<file path="src/rtl/count_seg_display_if.sv">
// Bundles the count input with the BCD result and display pin signals.
// The master drives the count; the slave is the display converter itself.
interface count_seg_display_if;
   logic [7:0]  value;
   logic [11:0] bcd;
   logic        bcd_valid;
   logic [6:0]  seg;
   logic        dp;
   logic [3:0]  an;

   modport master (output value, input bcd, bcd_valid, seg, dp, an);
   modport slave  (input value, output bcd, bcd_valid, seg, dp, an);
endinterface

</file>
<file path="src/rtl/count_seg_display.sv">
// Converts an 8-bit count to three BCD digits with a sequential double-dabble, then
// scans them onto a multiplexed seven-segment display with optional leading-zero blanking.
module count_seg_display #(
   parameter int SCAN_DIV   = 50000,
   parameter bit BLANK_LEAD = 1'b1,
   parameter bit ACTIVE_LOW = 1'b1
) (
   input logic                 clk,
   input logic                 rst,
   count_seg_display_if.slave  io_disp
);

   localparam int CNT_W = (SCAN_DIV > 1) ? $clog2(SCAN_DIV) : 1;
   localparam logic OFF_LVL = ACTIVE_LOW;

   typedef enum logic [1:0] {IDLE, SHIFT, DONE} state_t;

   state_t       r_state, w_nextState;
   logic [7:0]   r_valueLat;
   logic [19:0]  r_shreg;
   logic [2:0]   r_i;
   logic [11:0]  r_bcd;
   logic         r_bcdValid;
   logic         w_load, w_shift, w_done;
   logic [19:0]  w_adj;

   logic [CNT_W-1:0] r_cnt;
   logic [1:0]       r_idx;
   logic             w_wrap;
   logic [3:0]       w_digit;
   logic             w_blank;
   logic [6:0]       w_segHigh;
   logic [3:0]       w_anHigh;
   logic [6:0]       r_seg;
   logic [3:0]       r_an;

   function automatic logic [6:0] decode(input logic [3:0] d);
      case (d)
         4'd0:    decode = 7'b0111111;
         4'd1:    decode = 7'b0000110;
         4'd2:    decode = 7'b1011011;
         4'd3:    decode = 7'b1001111;
         4'd4:    decode = 7'b1100110;
         4'd5:    decode = 7'b1101101;
         4'd6:    decode = 7'b1111101;
         4'd7:    decode = 7'b0000111;
         4'd8:    decode = 7'b1111111;
         4'd9:    decode = 7'b1101111;
         default: decode = 7'b0000000;
      endcase
   endfunction

   always_ff @(posedge clk or posedge rst) begin
      if (rst) r_state <= IDLE;
      else     r_state <= w_nextState;
   end

   // A new conversion starts only from IDLE, so changes during SHIFT/DONE are picked up afterwards.
   always_comb begin
      w_nextState = r_state;
      case (r_state)
         IDLE:    if (io_disp.value != r_valueLat) w_nextState = SHIFT;
         SHIFT:   if (r_i == 3'd7) w_nextState = DONE;
         DONE:    w_nextState = IDLE;
         default: w_nextState = IDLE;
      endcase
   end

   always_comb begin
      w_load  = (r_state == IDLE) && (io_disp.value != r_valueLat);
      w_shift = (r_state == SHIFT);
      w_done  = (r_state == DONE);
   end

   always_comb begin
      w_adj = r_shreg;
      for (int k = 0; k < 3; k++) begin
         if (r_shreg[8+4*k +: 4] >= 4'd5) w_adj[8+4*k +: 4] = r_shreg[8+4*k +: 4] + 4'd3;
      end
   end

   always_ff @(posedge clk or posedge rst) begin
      if (rst) begin
         r_valueLat <= 8'd0;
         r_shreg    <= 20'd0;
         r_i        <= 3'd0;
         r_bcd      <= 12'd0;
         r_bcdValid <= 1'b0;
      end else begin
         r_bcdValid <= 1'b0;
         if (w_load) begin
            r_valueLat <= io_disp.value;
            r_shreg    <= {12'd0, io_disp.value};
            r_i        <= 3'd0;
         end
         if (w_shift) begin
            r_shreg <= {w_adj[18:0], 1'b0};
            r_i     <= r_i + 3'd1;
         end
         if (w_done) begin
            r_bcd      <= r_shreg[19:8];
            r_bcdValid <= 1'b1;
         end
      end
   end

   assign w_wrap = (r_cnt == CNT_W'(SCAN_DIV - 1));

   always_ff @(posedge clk or posedge rst) begin
      if (rst) begin
         r_cnt <= '0;
         r_idx <= 2'd0;
      end else if (w_wrap) begin
         r_cnt <= '0;
         r_idx <= (r_idx == 2'd2) ? 2'd0 : r_idx + 2'd1;
      end else begin
         r_cnt <= r_cnt + 1'b1;
      end
   end

   // Display reads only the registered bcd so an in-flight conversion never shows.
   always_comb begin
      w_digit  = r_bcd[3:0];
      w_blank  = 1'b0;
      w_anHigh = 4'b0001;
      case (r_idx)
         2'd1: begin
            w_digit  = r_bcd[7:4];
            w_blank  = BLANK_LEAD && (r_bcd[11:8] == 4'd0) && (r_bcd[7:4] == 4'd0);
            w_anHigh = 4'b0010;
         end
         2'd2: begin
            w_digit  = r_bcd[11:8];
            w_blank  = BLANK_LEAD && (r_bcd[11:8] == 4'd0);
            w_anHigh = 4'b0100;
         end
         default: ;
      endcase
      w_segHigh = decode(w_digit);
      if (w_blank) begin
         w_anHigh  = 4'b0000;
         w_segHigh = 7'b0000000;
      end
   end

   always_ff @(posedge clk or posedge rst) begin
      if (rst) begin
         r_seg <= {7{OFF_LVL}};
         r_an  <= {4{OFF_LVL}};
      end else begin
         r_seg <= ACTIVE_LOW ? ~w_segHigh : w_segHigh;
         r_an  <= ACTIVE_LOW ? ~w_anHigh  : w_anHigh;
      end
   end

   assign io_disp.bcd       = r_bcd;
   assign io_disp.bcd_valid = r_bcdValid;
   assign io_disp.seg       = r_seg;
   assign io_disp.dp        = OFF_LVL;
   assign io_disp.an        = r_an;

endmodule
</file>
<file path="src/flat_wrapper.sv">
// flat-port wrapper written by rule: the top's interface ports become plain ports
module count_seg_display_flat 
#(
   parameter int SCAN_DIV   = 50000,
   parameter bit BLANK_LEAD = 1'b1,
   parameter bit ACTIVE_LOW = 1'b1
)
  (clk, rst, io_disp_value, io_disp_bcd, io_disp_bcd_valid, io_disp_seg, io_disp_dp, io_disp_an);
  count_seg_display_if io_disp_i ();
  input logic clk;
  input logic rst;
  input wire logic [$bits(io_disp_i.value)-1:0] io_disp_value;
  output wire logic [$bits(io_disp_i.bcd)-1:0] io_disp_bcd;
  output wire logic [$bits(io_disp_i.bcd_valid)-1:0] io_disp_bcd_valid;
  output wire logic [$bits(io_disp_i.seg)-1:0] io_disp_seg;
  output wire logic [$bits(io_disp_i.dp)-1:0] io_disp_dp;
  output wire logic [$bits(io_disp_i.an)-1:0] io_disp_an;
  assign io_disp_i.value = io_disp_value;
  assign io_disp_bcd = io_disp_i.bcd;
  assign io_disp_bcd_valid = io_disp_i.bcd_valid;
  assign io_disp_seg = io_disp_i.seg;
  assign io_disp_dp = io_disp_i.dp;
  assign io_disp_an = io_disp_i.an;
  count_seg_display #(.SCAN_DIV(SCAN_DIV), .BLANK_LEAD(BLANK_LEAD), .ACTIVE_LOW(ACTIVE_LOW)) u_core (.clk(clk), .rst(rst), .io_disp(io_disp_i));
endmodule
</file>
<file path="config.mk">
export PLATFORM = ihp-sg13g2
export DESIGN_NAME = count_seg_display_flat
export DESIGN_NICKNAME = d
export VERILOG_FILES = /design/src/rtl/count_seg_display_if.sv /design/src/rtl/count_seg_display.sv /design/src/flat_wrapper.sv
export SDC_FILE = /design/constraint.sdc
export NUM_CORES = 1
export LEC_CHECK = 0
export BUFFER_PORTS_ARGS = -buffer_cell sg13g2_buf_2
export CAP_MARGIN = 20
export CORE_ASPECT_RATIO = 1.5
export CORE_MARGIN = 17
export CORE_UTILIZATION = 31
export CTS_CLUSTER_SIZE = 7
export DETAILED_ROUTE_END_ITERATION = 7
export PLACE_DENSITY = 0.47
export SLEW_MARGIN = 15
export SYNTH_ARGS = -nofsm -noshare
export SYNTH_HDL_FRONTEND = slang
export SYNTH_SLANG_ARGS = --single-unit
</file>
<file path="constraint.sdc">
create_clock -name clk -period 3.3 [get_ports clk]
set_input_delay 0.495 -clock clk [delete_from_list [all_inputs] [get_ports clk]]
set_output_delay 0.495 -clock clk [all_outputs]
set_load 0.1 [all_outputs]
</file>
Word-level counts from Yosys, hierarchy flattened. Memory sizes are Yosys's and may differ from the RTL's. Cells that the tools add are included.

Register bits: 75. Bits in latches: 0. RAM bits: 0. ROM bits: 112. Memories kept: 1.

Add/subtract/negate cells: 6. Multiply operators: 0. Div/mod/pow operators: 0. Magnitude comparators: 3. Eq/ne operators: 9. Shift-type cells: 0. Muxes and demuxes: 18. Bitwise gates (word level): 2. Reductions and logical operators: 7.

Memories: (no name shown) (words 16, width 7, rd ports 1, clocked after Yosys merged registers in 0, write ports 0, RTL line count_seg_display.sv:38) `case (d)`.

Operators by type and width (number): $mux 20 (2); $add 16x1->16 const B (1); $eq 16x16->1 const B (1); $mux 16 (1); $ge 4x3->1 const B (3); $mux 3 (4); $add 4x2->4 const B (2); $logic_not 4->1 (2); $mux 4 (2); $ne 8x8->1 (1); $pmux 4 s2 (1); $mux 7 (1); $not 7->7 (1); $mux 2 (3); $pmux 3 s2 (1); $eq 2x1->1 const B (2); $eq 2x2->1 const B (2); $ne 2x2->1 const B (2); $not 3->4 (1); $pmux 2 s2 (1); $add 3x1->3 const B (1); $add 3x2->3 const B (1); $eq 3x3->1 const B (1); $add 2x1->2 const B (1); 6 further kinds (7).

Longest topological paths before layout. Gate-level depths: netlist of run 1.

Word-level depth: 5. Mapped depth: 7. Gate-level depth less buffers: 5.

Worst setup path after synthesis of run 1. OpenSTA, ideal clock, no wires.

Path type: input port to flip-flop. Start point: in io_disp_value[3]. End point: reg u_core.r_shreg[0]. Arrival: 1262 ps. Data required time: 3169 ps. Path slack: 1907 ps. Stages on the path: 6. Path through: xor2_1 nor4_1 a21o_1 buf_2 nand2_2 o21ai_1.

Word-level cells in the longest chain between the ends: 3.

RTL lines: start: declaration (RTL line flat_wrapper.sv:12) `input wire logic [$bits(io_disp_i.value)-1:0] io_disp_value;`; $ne 8x8->1 (RTL line count_seg_display.sv:70) `w_load = (r_state == IDLE) && (io_disp.value != r_valueLat);`; $logic_and 1x1->1 (RTL line count_seg_display.sv:70); $reduce_bool 2->1 (no line); end signal: assignment (RTL line count_seg_display.sv:93) `r_shreg <= {12'd0, io_disp.value};`; end signal: assignment (RTL line count_seg_display.sv:97) `r_shreg <= {w_adj[18:0], 1'b0};`; end: declaration (RTL line count_seg_display.sv:20) `logic [19:0] r_shreg;`.

No other way between the ends. A chain may end at the register's enable or synchronous reset.

Final worst setup path of run 1.
Start point: in io_disp_value[2]. End point: reg u_core.r_shreg[0].

Same word-level chain as after synthesis.

==> results of run 1 <==
## stage by stage
stage,instance area [um^2],hold slack (ns)
6_report,7410,0.288
2_1_floorplan,6300,0.267
3_3_place_gp,6630,0.284
5_1_grt,7410,0.303
3_5_place_dp,6630,0.286
4_1_cts,7410,0.294
## routing by layer
metal / GRT usage (%) / share of wire, %
Metal4: 0 / 1.7
Metal5: 0 / 0.048
Metal3: 7.01 / 41
Metal2: 12.5 / 57
## cell type report
type                       instances  area [um^2]  share of cell area (%)
timing repair buffer              53          443                    5.97
tie                                2         14.5                   0.196
clock inverter                     6         32.7                   0.441
inverter                          31          169                    2.28
sequential                        74         3630                    48.9
multi-input combinational        213         2380                    32.1
clock buffer                      17          749                    10.1
## Yosys cell counts, drive strengths merged
library cell | number | share of area [%]
a22oi | 11 | 1.9
xor2 | 17 | 3.9
xnor2 | 10 | 2.3
o21ai | 27 | 3.9
nor3 | 6 | 0.86
a221oi | 5 | 1.2
and4 | 2 | 0.46
dfrbpq | 74 | 58
nor2 | 19 | 2.3
nand2b | 8 | 1.2
tiehi | 1 | 0.12
nor4 | 8 | 1.6
and2 | 7 | 1.0
nor2b | 7 | 1.0
inv | 31 | 2.7
a21oi | 14 | 2.0
nand4 | 5 | 0.86
mux2 | 25 | 7.2
and3 | 2 | 0.40
or2 | 2 | 0.29
nand2 | 21 | 2.5
nand3 | 7 | 1.0
a21o | 10 | 2.0
buf | 14 | 1.8
## worst paths after layout
kind	startpoint	to	slack [ns]	depth (start not counted)
setup / recovery	io_disp_value[2]	u_core.r_shreg[0]$_DFFE_PP0P_	1.82	7
hold / removal	u_core.r_cnt[7]$_DFF_PP0_	u_core.r_cnt[7]$_DFF_PP0_	0.29	1
setup reg to reg	u_core.r_valueLat[2]$_DFFE_PP0P_	u_core.r_shreg[0]$_DFFE_PP0P_	1.90	6
hold reg to reg	u_core.r_cnt[7]$_DFF_PP0_	u_core.r_cnt[7]$_DFF_PP0_	0.29	1
max in group asynchronous	rst	u_core.r_valueLat[3]$_DFFE_PP0P_	2.08	5
min in group asynchronous	rst	u_core.r_valueLat[4]$_DFFE_PP0P_	0.50	2
## state kept, by name (all words and copies together) (netlist names)
name	count
u_core.r_shreg	20
u_core.r_cnt	16
u_core.io_disp.bcd	12
u_core.r_valueLat	8
u_core.io_disp.seg	7
u_core.io_disp.an	3
u_core.r_i	3
u_core.r_idx	2
u_core.r_state	2
u_core.io_disp.bcd_valid	1
## cell families after synthesis
logic type / Yosys count
AO/OA/AOI/OAI: 67
XOR/XNOR: 27
buffers and inverters: 45
flip-flops: 74
multiplexers: 25
other: 1
AND/OR/NAND/NOR: 94
## power breakdown
| group | switching (mW) | total (mW) | internal (mW) |
|---|---|---|---|
| sequential | 0.152 | 1.76 | 1.60 |
| clock | 0.295 | 1.03 | 0.729 |
| combinational | 0.685 | 1.03 | 0.341 |
==> flow_summary.yaml, run 1 <==
status:
  status: "finished with violations"
  violations: "max-fanout violations"
drt:
  vias_per_cell: 6.23
  drc: 0
  num_vias: 2466
  wl_per_cell_um: 26.1
  dr_wl_metal3_um: 4290
  drt-pass1-iter-count: 4
  wl_metal4_um: 176
  drt-total-wl_um: 10400
  detail-route-antenna-nets: 0
  drt-metal2-wl_um: 5880
  drt-initial-drc-count: 181
sta:
  relSlewSlack_pct: 83.0
  finalSetupTns_ns: 0
  fin_ws_ns: 1.82
  setup_viol: 0
  period_share_pct: 45.0
  drv_fanout: 1
  period_minus_slack_ns: 1.48
  hold_viol_final: 0
  worstMarginPinSlew_ns: 0.426
  rsz0062_at_grt: "false"
  max_clock_freq_mhz: 674
  slew_violations: 0
  skew_ns: 0.00505
global_route:
  overflow: 0
  grt_max_degree: 17
  grt_pass1_vias: 2520
  grt_use_total_pct: 4.74
  antenna_found_initial: 0
  grt_pass1_wl_um: 16400
floorplan:
  ios: 35
  core_area_mm2: 0.0197
  num_tap_cells: 0
  num_rows: 45
  die_w_um: 150
  dieArea_mm2: 0.0314
  chipHeight_um: 209
  start_util_pct: 32.0
worst_setup_path:
  crit_slowest_cell: "a21o_1"
  crit_buf_inv: 2
  path_max_fanout: 8
  cp_data_arrival_time_ns: 1.64
  crit_path_cell_trace: "buf_2 > xor2_1 > nor4_1 > a21o_1 > nand2_2 > buf_1 > o21ai_1"
  required_ns: 3.45
  cp_slowest_stage_delay_ns: 0.29
  critPathLaunchType: "input port"
  endpoint_kind: "flip-flop"
  cpLargestDelayFamily: "compound AO/OA/AOI/OAI gates"
  critPathKind: "input port to flip-flop"
cts:
  clk_path_buf_depth: 2
  cts-resized-gates: 0
  numCtsBuffers: 17
  cts_tree: "built"
  cts_setup_buffers: 0
  cts.htree.levels: 4
  clkTransAtPathRegs_ns: 0.03
  cts_root_buf: "buf_8"
  worstSkewPairLatency_ns: 0.29
  cts_num_sinks: 74
  ctsHoldBuffers: 0
synthesis:
  ys_ff_latch: 74
  yosys_warnings: 1
  synth_comb_area_leader: "simple AND/OR/NAND/NOR gates"
  yosysSeqAreaShare_pct: 57.6
  synth.distinct_cells: 29
  netlist_area_mm2: 0.00630
  synth_simple_gate_area_share_pct: 13.4
  synth_compound_area_share_pct: 11.0
  syn-mean-instance-area_um2: 18.9
  synth_xor_area_share_pct: 6.23
  postSynthCellCount: 333
  muxShareOfSynthArea_pct: 7.21
place:
  io_buffers: 32
  dp.cells: 373
  gp_congestion: 0.476
  dp_slack_ns: 1.51
  hpwl_um: 7780
finish:
  fillers: 1248
  final_util_pct: 37.7
  finalNetCount: 402
  final_cell_mix: "74 x dfrbpq_1, 37 x inv_1, 32 x buf_2"
  finalNonFillerCells: 396
  final_common_cell: "dfrbpq_1"
  n_antenna_cell: 0
  drive_above_1_share_pct: 13.4
  area_delta_synth_final_pct: 17.8
pwr:
  p_leak_nw: 811
  power_mw: 3.81
  peakVddDrop_mv: 5.89
  powerDensity_mw_per_mm2: 513
worst_hold_path:
  hp-class: "flip-flop to flip-flop"
run:
  maxCapViolations: 0
(Power assumes the default switching activity.)
==> run 2: changes to the inputs <==
==> constraint.sdc (replaced) <==
create_clock -name clk -period 1.4 [get_ports clk]
set_input_delay 0.21 -clock clk [delete_from_list [all_inputs] [get_ports clk]]
set_output_delay 0.21 -clock clk [all_outputs]
set_load 0.1 [all_outputs]
==> run 2 against run 1 <==
The flow still finishes with violations (max-fanout violations); combinational power up 150%; non-clock buffer count increased by 15; register-to-register slack got worse by 1.8 ns; via count rose by 0.53%; clock power increased by 140%; first-iteration DRC count fell by 38%; core utilization is 1.1 points higher; hold slack lost 0.17 ns; sequential power grew 140%; critical path depth fell by 2.
==> flow_summary.yaml, run 2 (synthesis gave the netlist of run 1 again) <==
worst_setup_path:
  crit_path_cell_trace: "xor2_1 > nor4_1 > a21o_2 > buf_1 > mux2_1"
  cp_slowest_stage_delay_ns: 0.27
  crit_slowest_cell: "nor4_1"
  reg2reg_setup_slack_ns: 0.12
  worstSetupStartpoint: "u_core.r_valueLat[1]$_DFFE_PP0P_"
  worstReg2RegEnd: "u_core.r_valueLat[1]$_DFFE_PP0P_"
  required_ns: 1.58
  critPathLaunchType: "flip-flop"
  rr_worst_depth: 5
  r2r-start: "u_core.r_valueLat[1]$_DFFE_PP0P_"
  critPathKind: "flip-flop to flip-flop"
  path_max_fanout: 6
  endpoint: "u_core.r_valueLat[1]$_DFFE_PP0P_"
  cp_data_arrival_time_ns: 1.46
  endpoint_kind: "flip-flop"
floorplan:
  core_area_mm2: 0.0197
  num_rows: 45
  die_w_um: 150
  num_tap_cells: 0
  ios: 35
  start_util_pct: 32.0
  dieArea_mm2: 0.0314
  chipHeight_um: 209
place:
  io_buffers: 32
  gp_congestion: 0.481
  hpwl_um: 8180
cts:
  cts.htree.levels: 4
  numCtsBuffers: 17
  worstSkewPairLatency_ns: 0.29
  cts_root_buf: "buf_8"
  cts_num_sinks: 74
  clkTransAtPathRegs_ns: 0.03
  clk_path_buf_depth: 2
  ctsHoldBuffers: 0
  cts_tree: "built"
drt:
  drc: 0
  drt-total-wl_um: 10700
  num_vias: 2479
  drt-initial-drc-count: 112
  detail-route-antenna-nets: 0
  wl_per_cell_um: 26.0
  vias_per_cell: 6.03
  drt-pass1-iter-count: 4
global_route:
  overflow: 0
  grt_max_degree: 17
  grt_pass1_wl_um: 16800
  grt_pass1_vias: 2573
  grt_use_total_pct: 4.93
  antenna_found_initial: 0
finish:
  finalNetCount: 417
  largest_reg_flops: 20
  final_common_cell: "dfrbpq_1"
  final_cell_mix: "74 x dfrbpq_1, 38 x buf_2, 36 x inv_1"
  top_register: "u_core.r_shreg"
  n_antenna_cell: 0
  area_delta_synth_final_pct: 21.1
  drive_above_1_share_pct: 16.3
status:
  status: "finished with violations"
  violations: "max-fanout violations"
sta:
  drv_fanout: 1
  max_clock_freq_mhz: 779
  rsz0062_at_grt: "false"
  period_minus_slack_ns: 1.28
  period_share_pct: 91.7
  setup_viol: 0
  relSlewSlack_pct: 84.8
  finalSetupTns_ns: 0
  fin_hold_ws_ns: 0.115
  worstMarginPinSlew_ns: 0.381
  hold_viol_final: 0
  skew_ns: 0.00326
  slew_violations: 0
worst_hold_path:
  hp-class: "input port to flip-flop"
pwr:
  power_mw: 9.11
  peakVddDrop_mv: 15.7
  p_leak_nw: 802
  powerDensity_mw_per_mm2: 1190
run:
  maxCapViolations: 0
## run 2: changes by cell type in the layout (fill, tap and decap cells not counted), sizes merged
cell	change
buf	+15
## run 2: metrics by stage
step / utilization, % / area (um^2) / cells / setup WS [ns]
3_3_place_gp: 34.8 / 6840 / 388 / 0.0180
4_1_cts: 38.7 / 7620 / 411 / 0.0884
3_5_place_dp: 34.8 / 6840 / 388 / -0.0186
5_1_grt: 38.8 / 7630 / 411 / 0.0278
2_1_floorplan: - / 6310 / 334 / 0.0920
6_report: 38.8 / 7630 / 411 / 0.117
## run 2: routing by layer
metal	GRT usage (%)	vias up	wire (um)
Metal1	-	1349	-
Metal4	0	0	213
Metal3	7.30	36	4320
Metal5	0	-	0
Metal2	13.0	1094	6150
## run 2: what timing repair did
item	CTS	global route
setup buffers	0	0
endpoints found under the setup margin	0	4
resized for setup	0	1
## run 2: worst min-delay path by stage
stage | from | end | slack, ns | cells past startpoint
final | io_disp_value[0] | u_core.r_valueLat[0]$_DFFE_PP0P_ | 0.11 | 3
after global routing | io_disp_value[3] | u_core.r_valueLat[3]$_DFFE_PP0P_ | 0.11 | 2
after CTS | io_disp_value[0] | u_core.r_shreg[0]$_DFFE_PP0P_ | 0.1 | 3
after detailed placement | u_core.r_cnt[3]$_DFF_PP0_ | u_core.r_cnt[3]$_DFF_PP0_ | 0.28 | 1
after global placement | u_core.r_cnt[2]$_DFF_PP0_ | u_core.r_cnt[2]$_DFF_PP0_ | 0.28 | 1
after floorplan | u_core.r_cnt[7]$_DFF_PP0_ | u_core.r_cnt[7]$_DFF_PP0_ | 0.27 | 1
## run 2: where the power goes
group | switching (mW) | internal, mW
registers | 0.363 | 3.78
logic | 1.65 | 0.892
clock network | 0.706 | 1.72
total | 2.72 | 6.39
## run 2: worst max-delay path: cells and delay by family (launching register included)
kind / cells / cell delay (ns)
buffers and inverters: 1 / 0.18
and+or+nand+nor: 1 / 0.27
AOI/OAI and AO/OA: 1 / 0.23
DFF: 1 / 0.19
xor gates and xnor gates: 1 / 0.11
muxes: 1 / 0.19
## run 2: cell type report
type / instances / area, um^2
tie: 2 / 14.5
multi-input combinational: 213 / 2380
fill: 1219 / 12100
clock inverter: 6 / 32.7
timing repair buffer: 68 / 651
sequential: 74 / 3630
inverter: 31 / 171
clock buffer: 17 / 749
==> run 3: changes to the inputs <==
--- a/config.mk
+++ b/config.mk
@@ -12,8 +12,8 @@
 export CORE_UTILIZATION = 31
 export CTS_CLUSTER_SIZE = 7
 export DETAILED_ROUTE_END_ITERATION = 7
+export MAX_ROUTING_LAYER = Metal4
 export PLACE_DENSITY = 0.47
-export SLEW_MARGIN = 15
 export SYNTH_ARGS = -nofsm -noshare
 export SYNTH_HDL_FRONTEND = slang
 export SYNTH_SLANG_ARGS = --single-unit
==> run 3 against run 2 <==
The run still ends with max-fanout violations unresolved; first-iteration DRC count down 1.8%; sequential power about the same; combinational power about the same; via count down 0.65%; global-route usage up 1.9 points; highest routed layer unchanged; register-to-register slack about the same; power up 0.10%; critical path depth unchanged; clock power about the same; hold slack worse by 0.0033 ns; clock skew about the same; sequential cell count unchanged.
==> flow_summary.yaml, run 3 (synthesis gave the netlist of run 1 again) <==
cts:
  worstSkewPairLatency_ns: 0.29
  clkTransAtPathRegs_ns: 0.03
  numCtsBuffers: 17
  cts_root_buf: "buf_8"
  cts.htree.levels: 4
  cts_tree: "built"
  cts_num_sinks: 74
  clk_path_buf_depth: 2
worst_hold_path:
  hold_path_end: "u_core.r_valueLat[0]$_DFFE_PP0P_"
  hp-class: "input port to flip-flop"
  hold_start: "io_disp_value[0]"
  worstHoldPathCells: 3
floorplan:
  num_tap_cells: 0
  ios: 35
  dieArea_mm2: 0.0314
  start_util_pct: 32.0
  num_rows: 45
  chipHeight_um: 209
  core_area_mm2: 0.0197
  die_w_um: 150
finish:
  largest_reg_flops: 20
  fillers: 1219
  drive_above_1_share_pct: 16.3
  final_util_pct: 38.8
  final_cell_mix: "74 x dfrbpq_1, 38 x buf_2, 36 x inv_1"
  top_register: "u_core.r_shreg"
  n_antenna_cell: 0
  seq_area_mm2: 0.00363
  finalNetCount: 417
  area_delta_synth_final_pct: 21.1
  multiInputGateArea_mm2: 0.00238
  final_common_cell: "dfrbpq_1"
global_route:
  antenna_found_initial: 0
  grt_pass1_wl_um: 16900
  overflow: 0
  grt_max_degree: 17
  grt_use_total_pct: 6.84
  grt_pass1_vias: 2585
pwr:
  power_mw: 9.12
  p_leak_nw: 802
  peakVddDrop_mv: 15.7
  powerDensity_mw_per_mm2: 1200
drt:
  drt-pass1-iter-count: 4
  drt-metal2-wl_um: 6320
  wl_metal4_um: 71
  drt-total-wl_um: 10700
  wl_per_cell_um: 26.1
  vias_per_cell: 5.99
  num_vias: 2463
  dr_wl_metal3_um: 4340
  drc: 0
  detail-route-antenna-nets: 0
  drt-initial-drc-count: 110
  routed.top_layer: "Metal4"
sta:
  fin_ws_ns: 0.122
  hold_viol_final: 0
  finalSetupTns_ns: 0
  period_minus_slack_ns: 1.28
  skew_ns: 0.00306
  relSlewSlack_pct: 84.7
  max_clock_freq_mhz: 782
  period_share_pct: 91.3
  worstMarginPinSlew_ns: 0.383
  setup_viol: 0
  slew_violations: 0
  drv_fanout: 1
  fin_hold_ws_ns: 0.111
  rsz0062_at_grt: "false"
worst_setup_path:
  crit_path_cell_trace: "xor2_1 > nor4_1 > a21o_2 > buf_1 > mux2_1"
  crit_buf_inv: 1
  critPathKind: "flip-flop to flip-flop"
  r2r-start: "u_core.r_valueLat[1]$_DFFE_PP0P_"
  cp_data_arrival_time_ns: 1.45
  path_max_fanout: 6
  rr_worst_depth: 5
  worstReg2RegEnd: "u_core.r_valueLat[1]$_DFFE_PP0P_"
  required_ns: 1.58
  reg2reg_setup_slack_ns: 0.12
  cp_slowest_stage_delay_ns: 0.27
  critPathLaunchType: "flip-flop"
  crit_slowest_cell: "nor4_1"
  cpLargestDelayFamily: "simple AND/OR/NAND/NOR gates"
  endpoint_kind: "flip-flop"
run:
  maxCapViolations: 0
status:
  status: "finished with violations"
  violations: "max-fanout violations"
place:
  gp_congestion: 0.595
  dp_slack_ns: -0.0186
  io_buffers: 32
  hpwl_um: 8180
run 3: cell counts in the layout (fill, tap and decap cells not counted):
No cell type changed its count.
run 3: metrics by stage:
stage	instances	area, um^2
2_1_floorplan	334	6310
3_3_place_gp	388	6840
3_5_place_dp	388	6840
4_1_cts	411	7620
5_1_grt	411	7630
6_report	411	7630
run 3: worst max-delay path by stage:
stage                                                  from                                to  slack (ns)  cells after the start
after floorplan           u_core.io_disp.bcd[5]$_DFFE_PP0P_   u_core.io_disp.seg[3]$_DFF_PP1_        0.09                      6
after global placement                     io_disp_value[3]  u_core.r_valueLat[6]$_DFFE_PP0P_        0.02                      6
after detailed placement                   io_disp_value[1]  u_core.r_valueLat[3]$_DFFE_PP0P_       -0.02                      6
after CTS                  u_core.r_valueLat[1]$_DFFE_PP0P_  u_core.r_valueLat[3]$_DFFE_PP0P_        0.09                      5
after global routing       u_core.r_valueLat[1]$_DFFE_PP0P_  u_core.r_valueLat[2]$_DFFE_PP0P_        0.03                      5
final                      u_core.r_valueLat[1]$_DFFE_PP0P_  u_core.r_valueLat[1]$_DFFE_PP0P_        0.12                      5
run 3: per-layer routing:
metal	vias up	track usage, %
Metal1	1347	-
Metal2	1095	13.1
Metal3	21	7.29
Metal4	0	0
Metal5	-	-
run 3: cell type report:
cell class / count / share of cell area, %
clock buffers: 17 / 9.83
clock inverters: 6 / 0.428
inverters: 31 / 2.24
multi-input cells: 213 / 31.2
flip-flops and latches: 74 / 47.5
tie cells: 2 / 0.190
repair buffers: 68 / 8.54
run 3: power by group:
group          total [mW]  switching, mW  internal, mW
combinational        2.54           1.65         0.892
clock                2.43          0.711          1.72
sequential           4.14          0.364          3.78
run 3: worst min-delay path, cell delays in order:
cell     delay, ns
buf_2         0.07
nand2_1       0.05
o21ai_1       0.04
run 3: timing repair:
action,4_1_cts,5_1_grt
endpoints found under the setup margin,0,4
endpoints found under the hold margin,0,0
hold buffers,0,0
resized for setup,0,1
setup buffers,0,0
